===== config.mk =====
export PLATFORM = asap7
export DESIGN_NAME = accum_sequencer
export DESIGN_NICKNAME = d
export VERILOG_FILES = /design/src/rtl/accum_sequencer.sv
export SDC_FILE = /design/constraint.sdc
export NUM_CORES = 1
export LEC_CHECK = 0
export ABC_CLOCK_PERIOD_IN_PS = 588
export BUFFER_PORTS_ARGS = -buffer_cell BUFx2_ASAP7_75t_R
export CAP_MARGIN = 20
export CORE_UTILIZATION = 55
export CORNER = BC
export CTS_CLUSTER_SIZE = 16
export DETAILED_ROUTE_END_ITERATION = 10
export HOLD_SLACK_MARGIN = 2.0
export PLACE_DENSITY = 0.88
export SLEW_MARGIN = 20
export SYNTH_ARGS = -nofsm -noshare
export SYNTH_HDL_FRONTEND = slang
export SYNTH_SLANG_ARGS = --single-unit

===== constraint.sdc =====
# times in ps, capacitances in fF
create_clock -name Clock -period 588 [get_ports Clock]
set_clock_uncertainty 15 [all_clocks]
set_input_delay 88.2 -clock Clock [delete_from_list [all_inputs] [get_ports Clock]]
set_output_delay 88.2 -clock Clock [all_outputs]
set_load 2 [all_outputs]

===== src/rtl/accum_sequencer.sv =====
// Accumulator stage: adds or subtracts a stream of operands from a running sum over valid/ready.
// Optional ACCUM_SATURATE_EN: on signed overflow the accumulator clamps instead of wrapping.
module accum_sequencer #(
  parameter int unsigned n  = 32,
  parameter int unsigned CW = 8
) (
  input  logic          Clock,
  input  logic          Reset,
  input  logic          Start,
  input  logic [CW-1:0] Count,
  input  logic          Sub,
  input  logic          DinValid,
  input  logic [n-1:0]  Din,
  output logic          DinReady,
  output logic [n-1:0]  Result,
  output logic          Carry,
  output logic          Overflow,
  output logic          Busy,
  output logic          Done
);

  typedef enum logic [1:0] {
    StIdle  = 2'd0,
    StAccum = 2'd1,
    StDone  = 2'd2
  } state_e;

  state_e        state_q;
  logic [n-1:0]  acc_q;
  logic          carry_q;
  logic          ovf_q;
  logic          busy_q;
  logic          done_q;
  logic          sub_q;
  logic [CW-1:0] remaining_q;

  logic [n-1:0]  y;
  logic [n-1:0]  s;
  logic [n-1:0]  acc_d;
  logic          cout;
  logic          ov;
  logic          xfer;

  assign DinReady = (state_q == StAccum);
  assign xfer     = DinValid & DinReady;

  // Subtraction is Acc + ~Din + 1, so the carry-in doubles as the subtract flag.
  always_comb begin
    y    = sub_q ? ~Din : Din;
    s    = acc_q + y + {{(n-1){1'b0}}, sub_q};
    cout = (acc_q[n-1] & y[n-1]) | (acc_q[n-1] & ~s[n-1]) | (y[n-1] & ~s[n-1]);
    ov   = (acc_q[n-1] & y[n-1] & ~s[n-1]) | (~acc_q[n-1] & ~y[n-1] & s[n-1]);
  end

`ifdef ACCUM_SATURATE_EN
  // Overflow direction follows the sign of the old accumulator.
  always_comb begin
    acc_d = s;
    if (ov) begin
      acc_d = acc_q[n-1] ? {1'b1, {(n-1){1'b0}}} : {1'b0, {(n-1){1'b1}}};
    end
  end
`else
  always_comb begin
    acc_d = s;
  end
`endif

  always_ff @(posedge Clock) begin
    if (Reset) begin
      state_q     <= StIdle;
      acc_q       <= '0;
      carry_q     <= 1'b0;
      ovf_q       <= 1'b0;
      busy_q      <= 1'b0;
      done_q      <= 1'b0;
      sub_q       <= 1'b0;
      remaining_q <= '0;
    end else begin
      case (state_q)
        StIdle, StDone: begin
          if (Start) begin
            acc_q       <= '0;
            carry_q     <= 1'b0;
            ovf_q       <= 1'b0;
            sub_q       <= Sub;
            remaining_q <= Count;
            if (Count != '0) begin
              state_q <= StAccum;
              busy_q  <= 1'b1;
              done_q  <= 1'b0;
            end else begin
              state_q <= StDone;
              busy_q  <= 1'b0;
              done_q  <= 1'b1;
            end
          end
        end
        StAccum: begin
          if (xfer) begin
            acc_q       <= acc_d;
            carry_q     <= cout;
            ovf_q       <= ovf_q | ov;
            remaining_q <= remaining_q - CW'(1);
            if (remaining_q == CW'(1)) begin
              state_q <= StDone;
              busy_q  <= 1'b0;
              done_q  <= 1'b1;
            end
          end
        end
        default: begin
          state_q <= StIdle;
          busy_q  <= 1'b0;
          done_q  <= 1'b0;
        end
      endcase
    end
  end

  assign Result   = acc_q;
  assign Carry    = carry_q;
  assign Overflow = ovf_q;
  assign Busy     = busy_q;
  assign Done     = done_q;

endmodule


; ---- Yosys cells after proc, flatten, opt, wreduce, memory -nomap -nowiden
; Index checks and enable logic that the tools add are counted.
[op_classes]
mux = 27
n_bitwise = 15
n_eq_ne = 6
add_sub_neg = 3
n_reduce_logical = 7
[op_table]
columns = operator, count
row1 = 32-bit 2-to-1 mux, 3
row2 = 32-bit case mux with 2 select lines, 1
row3 = 32-bit by 1-bit adder with 32-bit output, 1
row4 = 32-bit adder, 1
row5 = 32-bit NOT, 1
row6 = 8-bit 2-to-1 mux, 2
row7 = 8-bit case mux with 2 select lines, 1
row8 = 1-bit 2-to-1 mux, 11
row9 = 8-bit by 1-bit == test with 1-bit output (second input constant), 1
row10 = 2-bit 2-to-1 mux, 4
row11 = 1-bit case mux with 2 select lines, 4
row12 = 8-bit nonzero test, 1
row13 = 8-bit by 1-bit subtractor with 8-bit output (second input constant), 1
row14 = 1-bit AND, 7
row15 = 3-bit AND reduction, 2
row16 = 2-bit by 1-bit != test with 1-bit output (second input constant), 2
row17 = 1-bit bitwise OR, 4
row18 = 2-bit case mux with 2 select lines, 1
row19 = 1-bit NOT, 3
row20 = 2-bit by 1-bit == test with 1-bit output (second input constant), 1
row21 = 2-bit == test (second input constant), 1
row22 = 2-bit zero test, 1
row23 = 2-bit != test (second input constant), 1
row24 = 2-bit AND reduction, 1
row25 = other kinds (2), 2
[word_totals]
output_inout_bits = 37
reg_bits = 47
elab_cells = 66

; ---- Depth between registers and ports, before layout
; Gate-level depths: netlist of the first run.
[depth]
word_depth = 10
ltp_mapped = 17
depth_no_buf = 13

; ---- Worst setup path after synthesis of the first run
; OpenSTA, ideal clock, no wires.
[synth_timing]
path_kind = reg2reg
start = register sub_q
end = register acc_q[28], in the netlist Result[28]
slack_ps = 126.8
t_arrival_ps = 432.3
stages_incl_launch_ff = 18
setup_time_ps = 14.0
cell_sequence = DFFHQNx1 BUFx6f BUFx4f BUFx3 BUFx3 BUFx2 XNOR2x2 FAx1 INVx1 OA211x2 OA31x2 OA211x2 OR3x1 AO221x1 AO221x2 OR4x1 OA211x2 AOI21x1
[synth_via]
elab_chain_cells = 5
[synth_rtl]
columns = element, line
row1 = from (decl), 34  ; logic sub_q;
row2 = from (signal assigned), 86  ; sub_q <= Sub;
row3 = 32-bit 2-to-1 mux, 49  ; y = sub_q ? ~Din : Din;
row4 = 32-bit adder, 50  ; s = acc_q + y + {{(n-1){1'b0}}, sub_q};
row5 = 32-bit by 1-bit adder with 32-bit output *, 50
row6 = 32-bit 2-to-1 mux *, 100  ; if (xfer) begin
row7 = 32-bit case mux with 2 select lines *, 80  ; case (state_q)
row8 = to (signal assigned), 72  ; acc_q <= '0;
row9 = to (signal assigned), 83  ; acc_q <= '0;
row10 = to (signal assigned), 101  ; acc_q <= acc_d;
row11 = to (decl), 29  ; logic [n-1:0] acc_q;
; Mark *: on every way between the ends. The rest lies on a longest branch, timed or not. The select of a mux whose other input is x is not followed.
; A chain may end at the register's enable or synchronous reset.

; ---- Worst setup path after layout of the first run
; Ends and elaborated chain as after synthesis.

==> results of run 1 <==
-- layout make-up --
class	count	area, um^2	share of cell area
Multi-Input combinational cell	634	72.0	0.730
Inverter	77	3.41	0.0346
Timing Repair Buffer	84	6.23	0.0631
Tap cell	94	2.74	0.0278
Sequential cell	45	13.1	0.133
Clock buffer	6	0.948	0.00960
Clock inverter	2	0.233	0.00236
-- flip-flops by register name, summed over array words and instances, names as in the netlist --
register and count:
remaining_q 8, sub_q 1, Carry 1, Busy 1
Result 32, state_q 1, Overflow 1
-- report_power, final --
part / switching, mW / leakage, nW / internal, mW
clock: 0.0494 / 1.03 / 0.0465
combinational: 0.176 / 59.5 / 0.173
sequential: 0.0197 / 7.40 / 0.132
total: 0.245 / 67.9 / 0.352
-- cells by family (layout without fill, tap and decap cells) --
logic type / after synthesis / in the layout / share of synthesized area
simple gates: 280 / 280 / 0.275
buf+inv: 137 / 169 / 0.0888
xor+xnor: 87 / 87 / 0.150
compound gates: 246 / 246 / 0.315
flops: 45 / 45 / 0.140
fa+ha+maj: 21 / 21 / 0.0303
-- stage by stage --
| stage | cell area, um^2 | instances | util | hold slack, ps | total power [mW] |
|---|---|---|---|---|---|
| 2_1_floorplan | 93.4 | 816 | - | 19.4 | 0.467 |
| 3_3_place_gp | 97.5 | 934 | 0.593 | 20.4 | 0.499 |
| 3_5_place_dp | 97.5 | 934 | 0.593 | 20.6 | 0.503 |
| 4_1_cts | 98.7 | 942 | 0.600 | 21.2 | 0.596 |
| 5_1_grt | 98.7 | 942 | 0.600 | 22.6 | 0.613 |
| 6_report | 98.7 | 942 | 0.600 | 21.4 | 0.597 |
-- final timing paths --
path                                         start                 endpoint  slack, ps  cells past startpoint
worst min register to register  Carry$_SDFFE_PP0P_       Carry$_SDFFE_PP0P_         21                      1
worst max-delay path            sub_q$_SDFFE_PP0P_  Result[28]$_SDFFE_PP0P_        137                     13
worst min-delay path            Carry$_SDFFE_PP0P_       Carry$_SDFFE_PP0P_         21                      1
worst max register to register  sub_q$_SDFFE_PP0P_  Result[28]$_SDFFE_PP0P_        137                     13
-- layer usage --
metal / vias up / track usage
M7: - / 0
M6: 0 / 0
M5: 0 / 0.0268
M4: 65 / 0.0244
M3: 528 / 0.214
M2: 4000 / 0.236
M1: 2911 / -
-- cells in the mapped netlist (10+ instances only) --
cell type  number
AOI21x1        25
XOR2x2         24
NOR2x1         46
AND4x1         10
OA211x2        32
AND2x2         42
NAND2x1        44
INVx1          75
BUFx2          45
MAJx2          20
OR3x1          50
DFFHQNx1       45
OAI21x1        19
XNOR2x2        57
OA21x2         43
AOI211x1       14
OR4x1          14
AO21x1         63
OA31x2         11
AND3x1         47
OR2x2          12
-- worst reg2reg max path, delay by kind of cell (launching register included) --
kind            cells  stage delay, ps
flops               1              49
compound gates      7             172
simple gates        2              53
fa+ha+maj           1              24
buf+inv             2              61
xor+xnor            1              65
==> impl_metrics.py, run 1 <==
metrics = {
    "outcome": {
        "status": "completed",
    },
    "floorplanning": {
        "start_util": 0.568,
        "core-area_um2": 164,
        "fp-row-count": 47,
        "die_h_um": 15.0,
        "fp.dieW_um": 15.0,
        "io_pins": 82,
        "die_area_um2": 226,
    },
    "timing": {
        "rsz0062_at_grt": "false",
        "slew_viol_final": 0,
        "fmax_mhz": 2220,
        "finalSetupTns_ps": 0,
        "slew_headroom": 0.499,
        "period_share": 0.767,
        "hold_viol_final": 0,
        "setup_slack_ps": 137,
        "setup_violations": 0,
        "tightest_slew_ps": 160,
        "min_period_ps": 451,
    },
    "detailed_routing": {
        "drc": 0,
        "dr.pass1.iters": 4,
        "top_layer_used": "M5",
        "wl_m4_um": 233,
        "vias_per_cell": 7.97,
        "vias": 7504,
        "wl_mm": 1.97,
        "drt_iter0_drc": 193,
        "route.m3.wl_um": 975,
        "routedWlPerCell_um": 2.09,
        "ant_nets": 0,
        "m2_length_um": 694,
    },
    "worst_setup_path": {
        "crit_required_ps": 607,
        "cp.arrival_ps": 470,
        "end_kind": "flip-flop",
        "path_buf_inv": 2,
        "critical_path.top_delay_family": "compound AO/OA/AOI/OAI gates",
        "critPathMaxFanout": 91,
        "start_kind": "flip-flop",
        "critPathSlowestCell": "DFFHQNx2",
        "cpMostUsedCell": "OA211x2",
        "max_stage_delay_ps": 49,
        "path_class": "flip-flop to flip-flop",
        "crit_path_cell_trace": "BUFx6f, XNOR2x2, FAx1, INVx1, OA211x2, OA31x2, OA211x2, OR3x1, AO221x1, AO221x2, OR4x1, OA211x2, AOI21x1",
    },
    "yosys": {
        "netlist_instances": 816,
        "syn_avg_cell_area_um2": 0.114,
        "ys_seq_area_frac": 0.140,
        "synth_async_sr_flop_share": 0,
        "synth_top_area_frac": 0.140,
        "synth_largest_area_cell": "DFFHQNx1",
        "ys_seq_elements": 45,
        "ys_warn_count": 1,
        "yosys-top-cells-area": "DFFHQNx1 14%, XNOR2x2 9.8%, AO21x1 5.9%",
        "synth_cell_types": 44,
        "synth_ff_type": "DFFHQNx1",
        "synth_nets": 862,
        "syn_area_um2": 93.4,
    },
    "clock_tree": {
        "cts_hold_repair.buffers": 0,
        "clock_latency_ps": 46,
        "cts_buffers": 5,
        "cts_tree": "done",
        "clkTransAtPathRegs_ps": 23,
        "cts.sinks": 45,
        "htreeDepth": 2,
        "postCtsSetupRepairBufs": 0,
        "cts_resized": 0,
        "cts.path.max_buffers": 2,
        "clockRootBuffer": "BUFx4",
    },
    "cells_and_area": {
        "drive_gt1_frac": 0.409,
        "areaGrowthSynthToFinish_pct": 5.65,
        "nNetsFinal": 893,
        "final_common_cell": "BUFx2",
        "final_cell_mix": "81 x BUFx2, 75 x INVx1, 63 x AO21x1",
        "antennaDiodeCount": 0,
        "n_fill_cell": 867,
    },
    "grt": {
        "grt_pass1_vias": 6751,
        "grt_max_degree": 92,
        "grt-ovfl-total": 0,
        "grt_first_pass_wirelength_mm": 3.13,
        "grt_util_all_layers": 0.104,
    },
    "place": {
        "dp_hpwl_mm": 1.47,
        "place_congestion": 0.571,
        "dp_slack_ps": 158,
        "io_buffers": 81,
    },
    "pwr": {
        "p_leak_nw": 67.9,
        "vdd_drop_max_mv": 1.84,
        "powerDensity_mw_per_mm2": 6050,
    },
    "worst_hold_path": {
        "holdCritPathClass": "flip-flop to flip-flop",
    },
    "run": {
        "drv_cap": 0,
    },
}
(Power assumes the default switching activity.)
==> inputs of run 2 (changes only) <==
--- a/config.mk
+++ b/config.mk
@@ -5,7 +5,8 @@
 export SDC_FILE = /design/constraint.sdc
 export NUM_CORES = 1
 export LEC_CHECK = 0
-export ABC_CLOCK_PERIOD_IN_PS = 588
+export ABC_AREA = 1
+export ABC_CLOCK_PERIOD_IN_PS = 420
 export BUFFER_PORTS_ARGS = -buffer_cell BUFx2_ASAP7_75t_R
 export CAP_MARGIN = 20
 export CORE_UTILIZATION = 55
@@ -13,7 +14,7 @@
 export CTS_CLUSTER_SIZE = 16
 export DETAILED_ROUTE_END_ITERATION = 10
 export HOLD_SLACK_MARGIN = 2.0
-export PLACE_DENSITY = 0.88
+export PLACE_DENSITY = 0.89
 export SLEW_MARGIN = 20
 export SYNTH_ARGS = -nofsm -noshare
 export SYNTH_HDL_FRONTEND = slang
==> constraint.sdc (replaced) <==
# times in ps, capacitances in fF
create_clock -name Clock -period 420 [get_ports Clock]
set_clock_uncertainty 15 [all_clocks]
set_input_delay 63 -clock Clock [delete_from_list [all_inputs] [get_ports Clock]]
set_output_delay 63 -clock Clock [all_outputs]
set_load 2 [all_outputs]
==> run 2 against run 1 <==
Maximum frequency rose by 39%. Largest power group unchanged. Area after synthesis fell by 11%. First-iteration DRC count fell by 55%. Via count fell by 19%. Design area fell by 8.0%. Critical endpoint is now Result[26]$_SDFFE_PP0P_. Sequential cell count did not move. Die area fell by 9.9%. Highest routed layer unchanged.
==> impl_metrics.py, run 2 <==
metrics = {
    "place": {
        "dp_hpwl_mm": 1.31,
        "dp_cells": 900,
        "place_congestion": 0.580,
        "io_buffers": 81,
    },
    "yosys": {
        "synth_async_sr_flop_share": 0,
        "synth_common_cells": "138 x NAND2x1, 105 x INVx1, 95 x AOI21x1",
        "yosys-top-cells-area": "DFFHQNx1 16%, NAND2x1 15%, AOI21x1 13%",
        "synth_top_area_frac": 0.158,
        "syn_avg_cell_area_um2": 0.112,
        "syn_area_um2": 82.8,
        "ys_seq_elements": 45,
        "ys_seq_area_frac": 0.158,
        "synth_largest_area_cell": "DFFHQNx1",
        "synth_nets": 788,
        "ys_warn_count": 1,
        "synth_cell_types": 36,
        "synth_ff_type": "DFFHQNx1",
        "netlist_instances": 742,
        "yosysMostFrequentCell": "NAND2x1",
    },
    "floorplanning": {
        "start_util": 0.559,
        "die_area_um2": 204,
        "fp.dieW_um": 14.3,
        "die_h_um": 14.3,
        "fp-row-count": 45,
        "core-area_um2": 148,
        "io_pins": 82,
    },
    "cells_and_area": {
        "drive_gt1_frac": 0.289,
        "final_cell_mix": "138 x NAND2x1, 105 x INVx1, 95 x AOI21x1",
        "final_cells": 908,
        "areaGrowthSynthToFinish_pct": 9.66,
        "largest_register_ffs": 32,
        "final_common_cell": "NAND2x1",
        "nNetsFinal": 863,
        "antennaDiodeCount": 0,
    },
    "clock_tree": {
        "cts_resized": 0,
        "cts_tree": "done",
        "cts_buffers": 5,
        "htreeDepth": 2,
        "cts.path.max_buffers": 2,
        "clock_latency_ps": 47,
        "cts_hold_repair.buffers": 0,
        "clkTransAtPathRegs_ps": 26,
        "clockRootBuffer": "BUFx4",
        "cts.sinks": 45,
        "postCtsSetupRepairBufs": 0,
    },
    "grt": {
        "grt_first_pass_wirelength_mm": 2.62,
        "m3_usage": 0.194,
        "grt-ovfl-total": 0,
        "grtUsagem4": 0.0191,
        "grt_util_all_layers": 0.0951,
        "grt_pass1_vias": 5834,
        "grtUsagem2": 0.228,
        "grt_max_degree": 36,
        "gr-max-usage-layer": "M2",
    },
    "timing": {
        "slew_viol_final": 0,
        "period_share": 0.771,
        "tightest_slew_ps": 156,
        "whs_ps": 20.3,
        "hold_viol_final": 0,
        "setup_violations": 0,
        "fmax_mhz": 3090,
        "min_period_ps": 324,
        "finalSetupTns_ps": 0,
        "slew_headroom": 0.513,
        "rsz0062_at_grt": "false",
    },
    "worst_hold_path": {
        "min_from": "Sub",
        "holdCritPathClass": "input port to flip-flop",
    },
    "detailed_routing": {
        "dr.pass1.iters": 4,
        "ant_nets": 0,
        "routedWlPerCell_um": 1.73,
        "drt_iter0_drc": 86,
        "vias": 6086,
        "vias_per_cell": 6.70,
        "wl_mm": 1.57,
        "drc": 0,
    },
    "pwr": {
        "powerDensity_mw_per_mm2": 7100,
        "vdd_drop_max_mv": 2.50,
        "p_leak_nw": 62.0,
    },
    "worst_setup_path": {
        "path_class": "flip-flop to flip-flop",
        "start_kind": "flip-flop",
        "critPathLaunch": "sub_q$_SDFFE_PP0P_",
        "end_kind": "flip-flop",
        "crit_required_ps": 443,
        "cp.arrival_ps": 346,
        "critPathMaxFanout": 28,
        "reg2reg_from": "sub_q$_SDFFE_PP0P_",
    },
    "outcome": {
        "status": "completed",
    },
    "run": {
        "drv_cap": 0,
    },
}
## run 2: cell types whose count changed in the layout (fill, tap and decap cells not counted), moves of 32 or more
cell and delta:
AND3x1 -39, AOI21x1 +70, NAND2x1 +94, OAI21x1 +40
OR3x1 -49, XNOR2x2 -47, XOR2x2 +32
## run 2: area by class of cell
class / count / area, um^2
sequential: 45 / 13.1
inverter: 108 / 4.77
tap: 90 / 2.62
clock buffer: 5 / 0.510
timing repair buffer: 86 / 6.34
fill: 809 / 57.4
clock inverter: 3 / 0.583
multi-input combinational: 571 / 62.9
## run 2: kinds of logic (layout without fill, tap and decap cells)
family,after synthesis,in the layout,share of synthesized area
buffers and inverters,126,202,0.0826
adders and majority gates,3,3,0.00563
AOI/OAI and AO/OA,221,221,0.296
xor gates and xnor gates,77,77,0.151
and+or+nand+nor,270,270,0.307
DFF,45,45,0.158
## run 2: power by group
part | switching, mW | internal [mW]
combinational | 0.208 | 0.143
sequential | 0.0116 | 0.176
clock | 0.0699 | 0.0366
## run 2: path summary, 6_finish.rpt
kind	endpoint	slack, ps	cells past startpoint
max	Result[26]$_SDFFE_PP0P_	96	13
min	sub_q$_SDFFE_PP0P_	20	2
max reg2reg	Result[26]$_SDFFE_PP0P_	96	13
min reg2reg	Overflow$_SDFFE_PP0P_	22	1
## run 2: layer usage
metal  share of wire  routed length (um)  up-vias
M1                 -                   -     2493
M2              0.40                 635     3238
M3              0.49                 769      312
M4             0.085                 134       43
M5             0.018                  28        0
M6                 0                   0        0
M7                 0                   0        -
## run 2: worst max-delay path: stages (launching register included)
cell and delay (ps):
DFFHQNx2 45, BUFx3 40, NOR2x1 22, AOI21x1 20, INVx1 12, FAx1 36
NOR3x1 33, NOR2x2 15, OAI21x1 20, NAND2x2 15, NAND2x1 9, AOI21x1 10
NAND2x1 9, AOI21x1 9
## run 2: through the flow
step | util | area, um^2 | power, mW | setup WS, ps
6_report | 0.613 | 90.8 | 0.645 | 96.3
3_3_place_gp | 0.605 | 89.7 | 0.542 | 103
4_1_cts | 0.613 | 90.8 | 0.646 | 93.8
3_5_place_dp | 0.605 | 89.7 | 0.544 | 98.9
2_1_floorplan | - | 82.8 | 0.508 | 138
5_1_grt | 0.613 | 90.8 | 0.666 | 78.1
==> inputs of run 3 (changes only) <==
--- a/config.mk
+++ b/config.mk
@@ -6,15 +6,15 @@
 export NUM_CORES = 1
 export LEC_CHECK = 0
 export ABC_AREA = 1
-export ABC_CLOCK_PERIOD_IN_PS = 420
+export ABC_CLOCK_PERIOD_IN_PS = 275
 export BUFFER_PORTS_ARGS = -buffer_cell BUFx2_ASAP7_75t_R
 export CAP_MARGIN = 20
-export CORE_UTILIZATION = 55
+export CORE_UTILIZATION = 54
 export CORNER = BC
 export CTS_CLUSTER_SIZE = 16
 export DETAILED_ROUTE_END_ITERATION = 10
 export HOLD_SLACK_MARGIN = 2.0
-export PLACE_DENSITY = 0.89
+export PLACE_DENSITY = 0.91
 export SLEW_MARGIN = 20
 export SYNTH_ARGS = -nofsm -noshare
 export SYNTH_HDL_FRONTEND = slang
==> constraint.sdc (replaced) <==
# times in ps, capacitances in fF
create_clock -name Clock -period 275 [get_ports Clock]
set_clock_uncertainty 15 [all_clocks]
set_input_delay 41.25 -clock Clock [delete_from_list [all_inputs] [get_ports Clock]]
set_output_delay 41.25 -clock Clock [all_outputs]
set_load 2 [all_outputs]
==> run 3 against run 2 <==
The flow now finishes with violations (negative setup slack). Core utilization is 6.6 points higher. First-iteration DRC count is 1.2% lower. Design area is 12% higher. Power is 72% higher. Count of clock-buffer cells in the layout is 1 higher. Non-clock buffer count is 105 higher. Global-route usage is 1.1 points higher. Final cell count is 12% higher.
==> impl_metrics.py, run 3 (same netlist as run 2, synthesis figures left out) <==
metrics = {
    "clock_tree": {
        "cts_tree": "done",
        "htreeDepth": 2,
        "clkTransAtPathRegs_ps": 22,
        "clockRootBuffer": "BUFx4",
        "cts_buffers": 5,
        "cts.path.max_buffers": 2,
        "cts.sinks": 45,
        "clock_latency_ps": 47,
    },
    "detailed_routing": {
        "route.m3.wl_um": 969,
        "wl_m4_um": 218,
        "wl_mm": 1.88,
        "routedWlPerCell_um": 1.86,
        "m2_length_um": 640,
        "drt_iter0_drc": 85,
        "drc": 0,
        "ant_nets": 0,
        "vias_per_cell": 6.73,
        "dr.pass1.iters": 4,
        "vias": 6817,
    },
    "pwr": {
        "finalPower_mw": 1.11,
        "p_leak_nw": 74.1,
        "powerDensity_mw_per_mm2": 10900,
        "vdd_drop_max_mv": 3.37,
    },
    "cells_and_area": {
        "final_common_cell": "NAND2x1",
        "n_fill_cell": 679,
        "design_area_um2": 101,
        "antennaDiodeCount": 0,
        "regArea_um2": 13.1,
        "nNetsFinal": 968,
        "utilization": 0.678,
        "areaGrowthSynthToFinish_pct": 22.5,
        "multiInputGateArea_um2": 63.8,
        "final_cell_mix": "127 x NAND2x1, 100 x BUFx3, 98 x INVx1",
        "final_cells": 1013,
        "drive_gt1_frac": 0.394,
        "largest_register_ffs": 32,
    },
    "floorplanning": {
        "start_util": 0.554,
        "fp-row-count": 45,
        "core-area_um2": 150,
        "die_area_um2": 207,
        "die_h_um": 14.4,
        "io_pins": 82,
        "fp.dieW_um": 14.4,
    },
    "worst_setup_path": {
        "critPathMaxFanout": 17,
        "reg2reg_from": "sub_q$_SDFFE_PP0P_",
        "cp.arrival_ps": 314,
        "r2r_setup_slack_ps": -19,
        "end_kind": "flip-flop",
        "worstRegToRegCells": 13,
        "start_kind": "flip-flop",
        "path_class": "flip-flop to flip-flop",
        "r2r-end": "Result[29]$_SDFFE_PP0P_",
        "crit_required_ps": 295,
    },
    "worst_hold_path": {
        "whs_endpoint": "Busy$_SDFFE_PP0P_",
        "hold_depth": 2,
        "holdCritPathClass": "input port to flip-flop",
        "min_from": "Reset",
    },
    "outcome": {
        "violations": "negative setup slack",
        "status": "finished with violations",
    },
    "timing": {
        "hold_viol_final": 0,
        "rsz0062_at_grt": "true",
        "setup_slack_ps": -18.5,
        "slew_viol_final": 0,
        "setup_violations": 26,
        "min_period_ps": 294,
        "slew_headroom": 0.762,
        "period_share": 1.07,
        "tightest_slew_ps": 76.0,
        "finalSetupTns_ps": -294,
        "fmax_mhz": 3410,
    },
    "grt": {
        "grt-ovfl-total": 0,
        "grt_max_degree": 36,
        "grt_util_all_layers": 0.106,
        "grt_pass1_vias": 6487,
        "grt_first_pass_wirelength_mm": 2.93,
    },
    "place": {
        "io_buffers": 81,
        "place_congestion": 0.571,
        "place_area_um2": 98.1,
        "dp_cells": 990,
        "dp_hpwl_mm": 1.44,
    },
    "run": {
        "drv_cap": 0,
    },
}
run 3: routing by layer:
| metal | vias to the layer above | track usage | share of wire |
|---|---|---|---|
| M1 | 2704 | - | - |
| M2 | 3647 | 0.241 | 0.34 |
| M3 | 409 | 0.223 | 0.51 |
| M4 | 57 | 0.0263 | 0.12 |
| M5 | 0 | 0.0201 | 0.029 |
| M6 | 0 | 0 | 0 |
| M7 | - | 0 | 0 |
run 3: where the power goes:
part / internal [mW] / switching, mW / leakage (nW) / total (mW)
Combinational: 0.302 / 0.358 / 66.1 / 0.660
Clock: 0.0594 / 0.0996 / 0.647 / 0.159
Sequential: 0.269 / 0.0187 / 7.40 / 0.287
Total: 0.630 / 0.476 / 74.1 / 1.11
run 3: stage by stage:
stage / setup slack, ps / hold WS, ps
after floorplan: -2.94 / 20.1
after global placement: -8.33 / 22.2
after detailed placement: -11.3 / 22.2
after CTS: -13.6 / 3.92
after global routing: -25.3 / 4.19
final: -18.5 / 5.37
run 3: how the worst max path moves through the flow:
stage	end	depth (start not counted)	slack (ps)	startpoint
floorplan	Result[26]$_SDFFE_PP0P_	14	-3	sub_q$_SDFFE_PP0P_
global placement	Result[25]$_SDFFE_PP0P_	13	-8	sub_q$_SDFFE_PP0P_
detailed placement	Overflow$_SDFFE_PP0P_	13	-11	sub_q$_SDFFE_PP0P_
CTS	Result[29]$_SDFFE_PP0P_	13	-14	sub_q$_SDFFE_PP0P_
global route	Result[25]$_SDFFE_PP0P_	13	-25	sub_q$_SDFFE_PP0P_
finish	Result[29]$_SDFFE_PP0P_	13	-19	sub_q$_SDFFE_PP0P_
run 3: layout make-up:
cell class	instances	area share
repair buffers	191	0.159
flip-flops and latches	45	0.129
clock buffers	6	0.00618
well taps	90	0.0259
multi-input cells	571	0.629
clock inverters	2	0.00216
inverters	108	0.0480
run 3: repair_timing:
action,CTS,global route
hold buffers,1,0
gates resized for setup,12,17
setup endpoints to repair,23,25
gates cloned,1,0
pin swaps,5,8
hold endpoints to repair,1,0
setup buffers,6,7
run 3: worst max-delay path, cell delays in order, from the launching register on:
cell      delay, ps
DFFHQNx2         53
BUFx12f          20
XOR2x2           35
XOR2x2           33
NOR2x2           15
NAND2x2          14
NOR2x1           13
NAND2x2          12
AOI21x1          14
OAI21x1          17
INVx2             7
NAND2x1           8
NAND2x1           8
AOI21x1           9
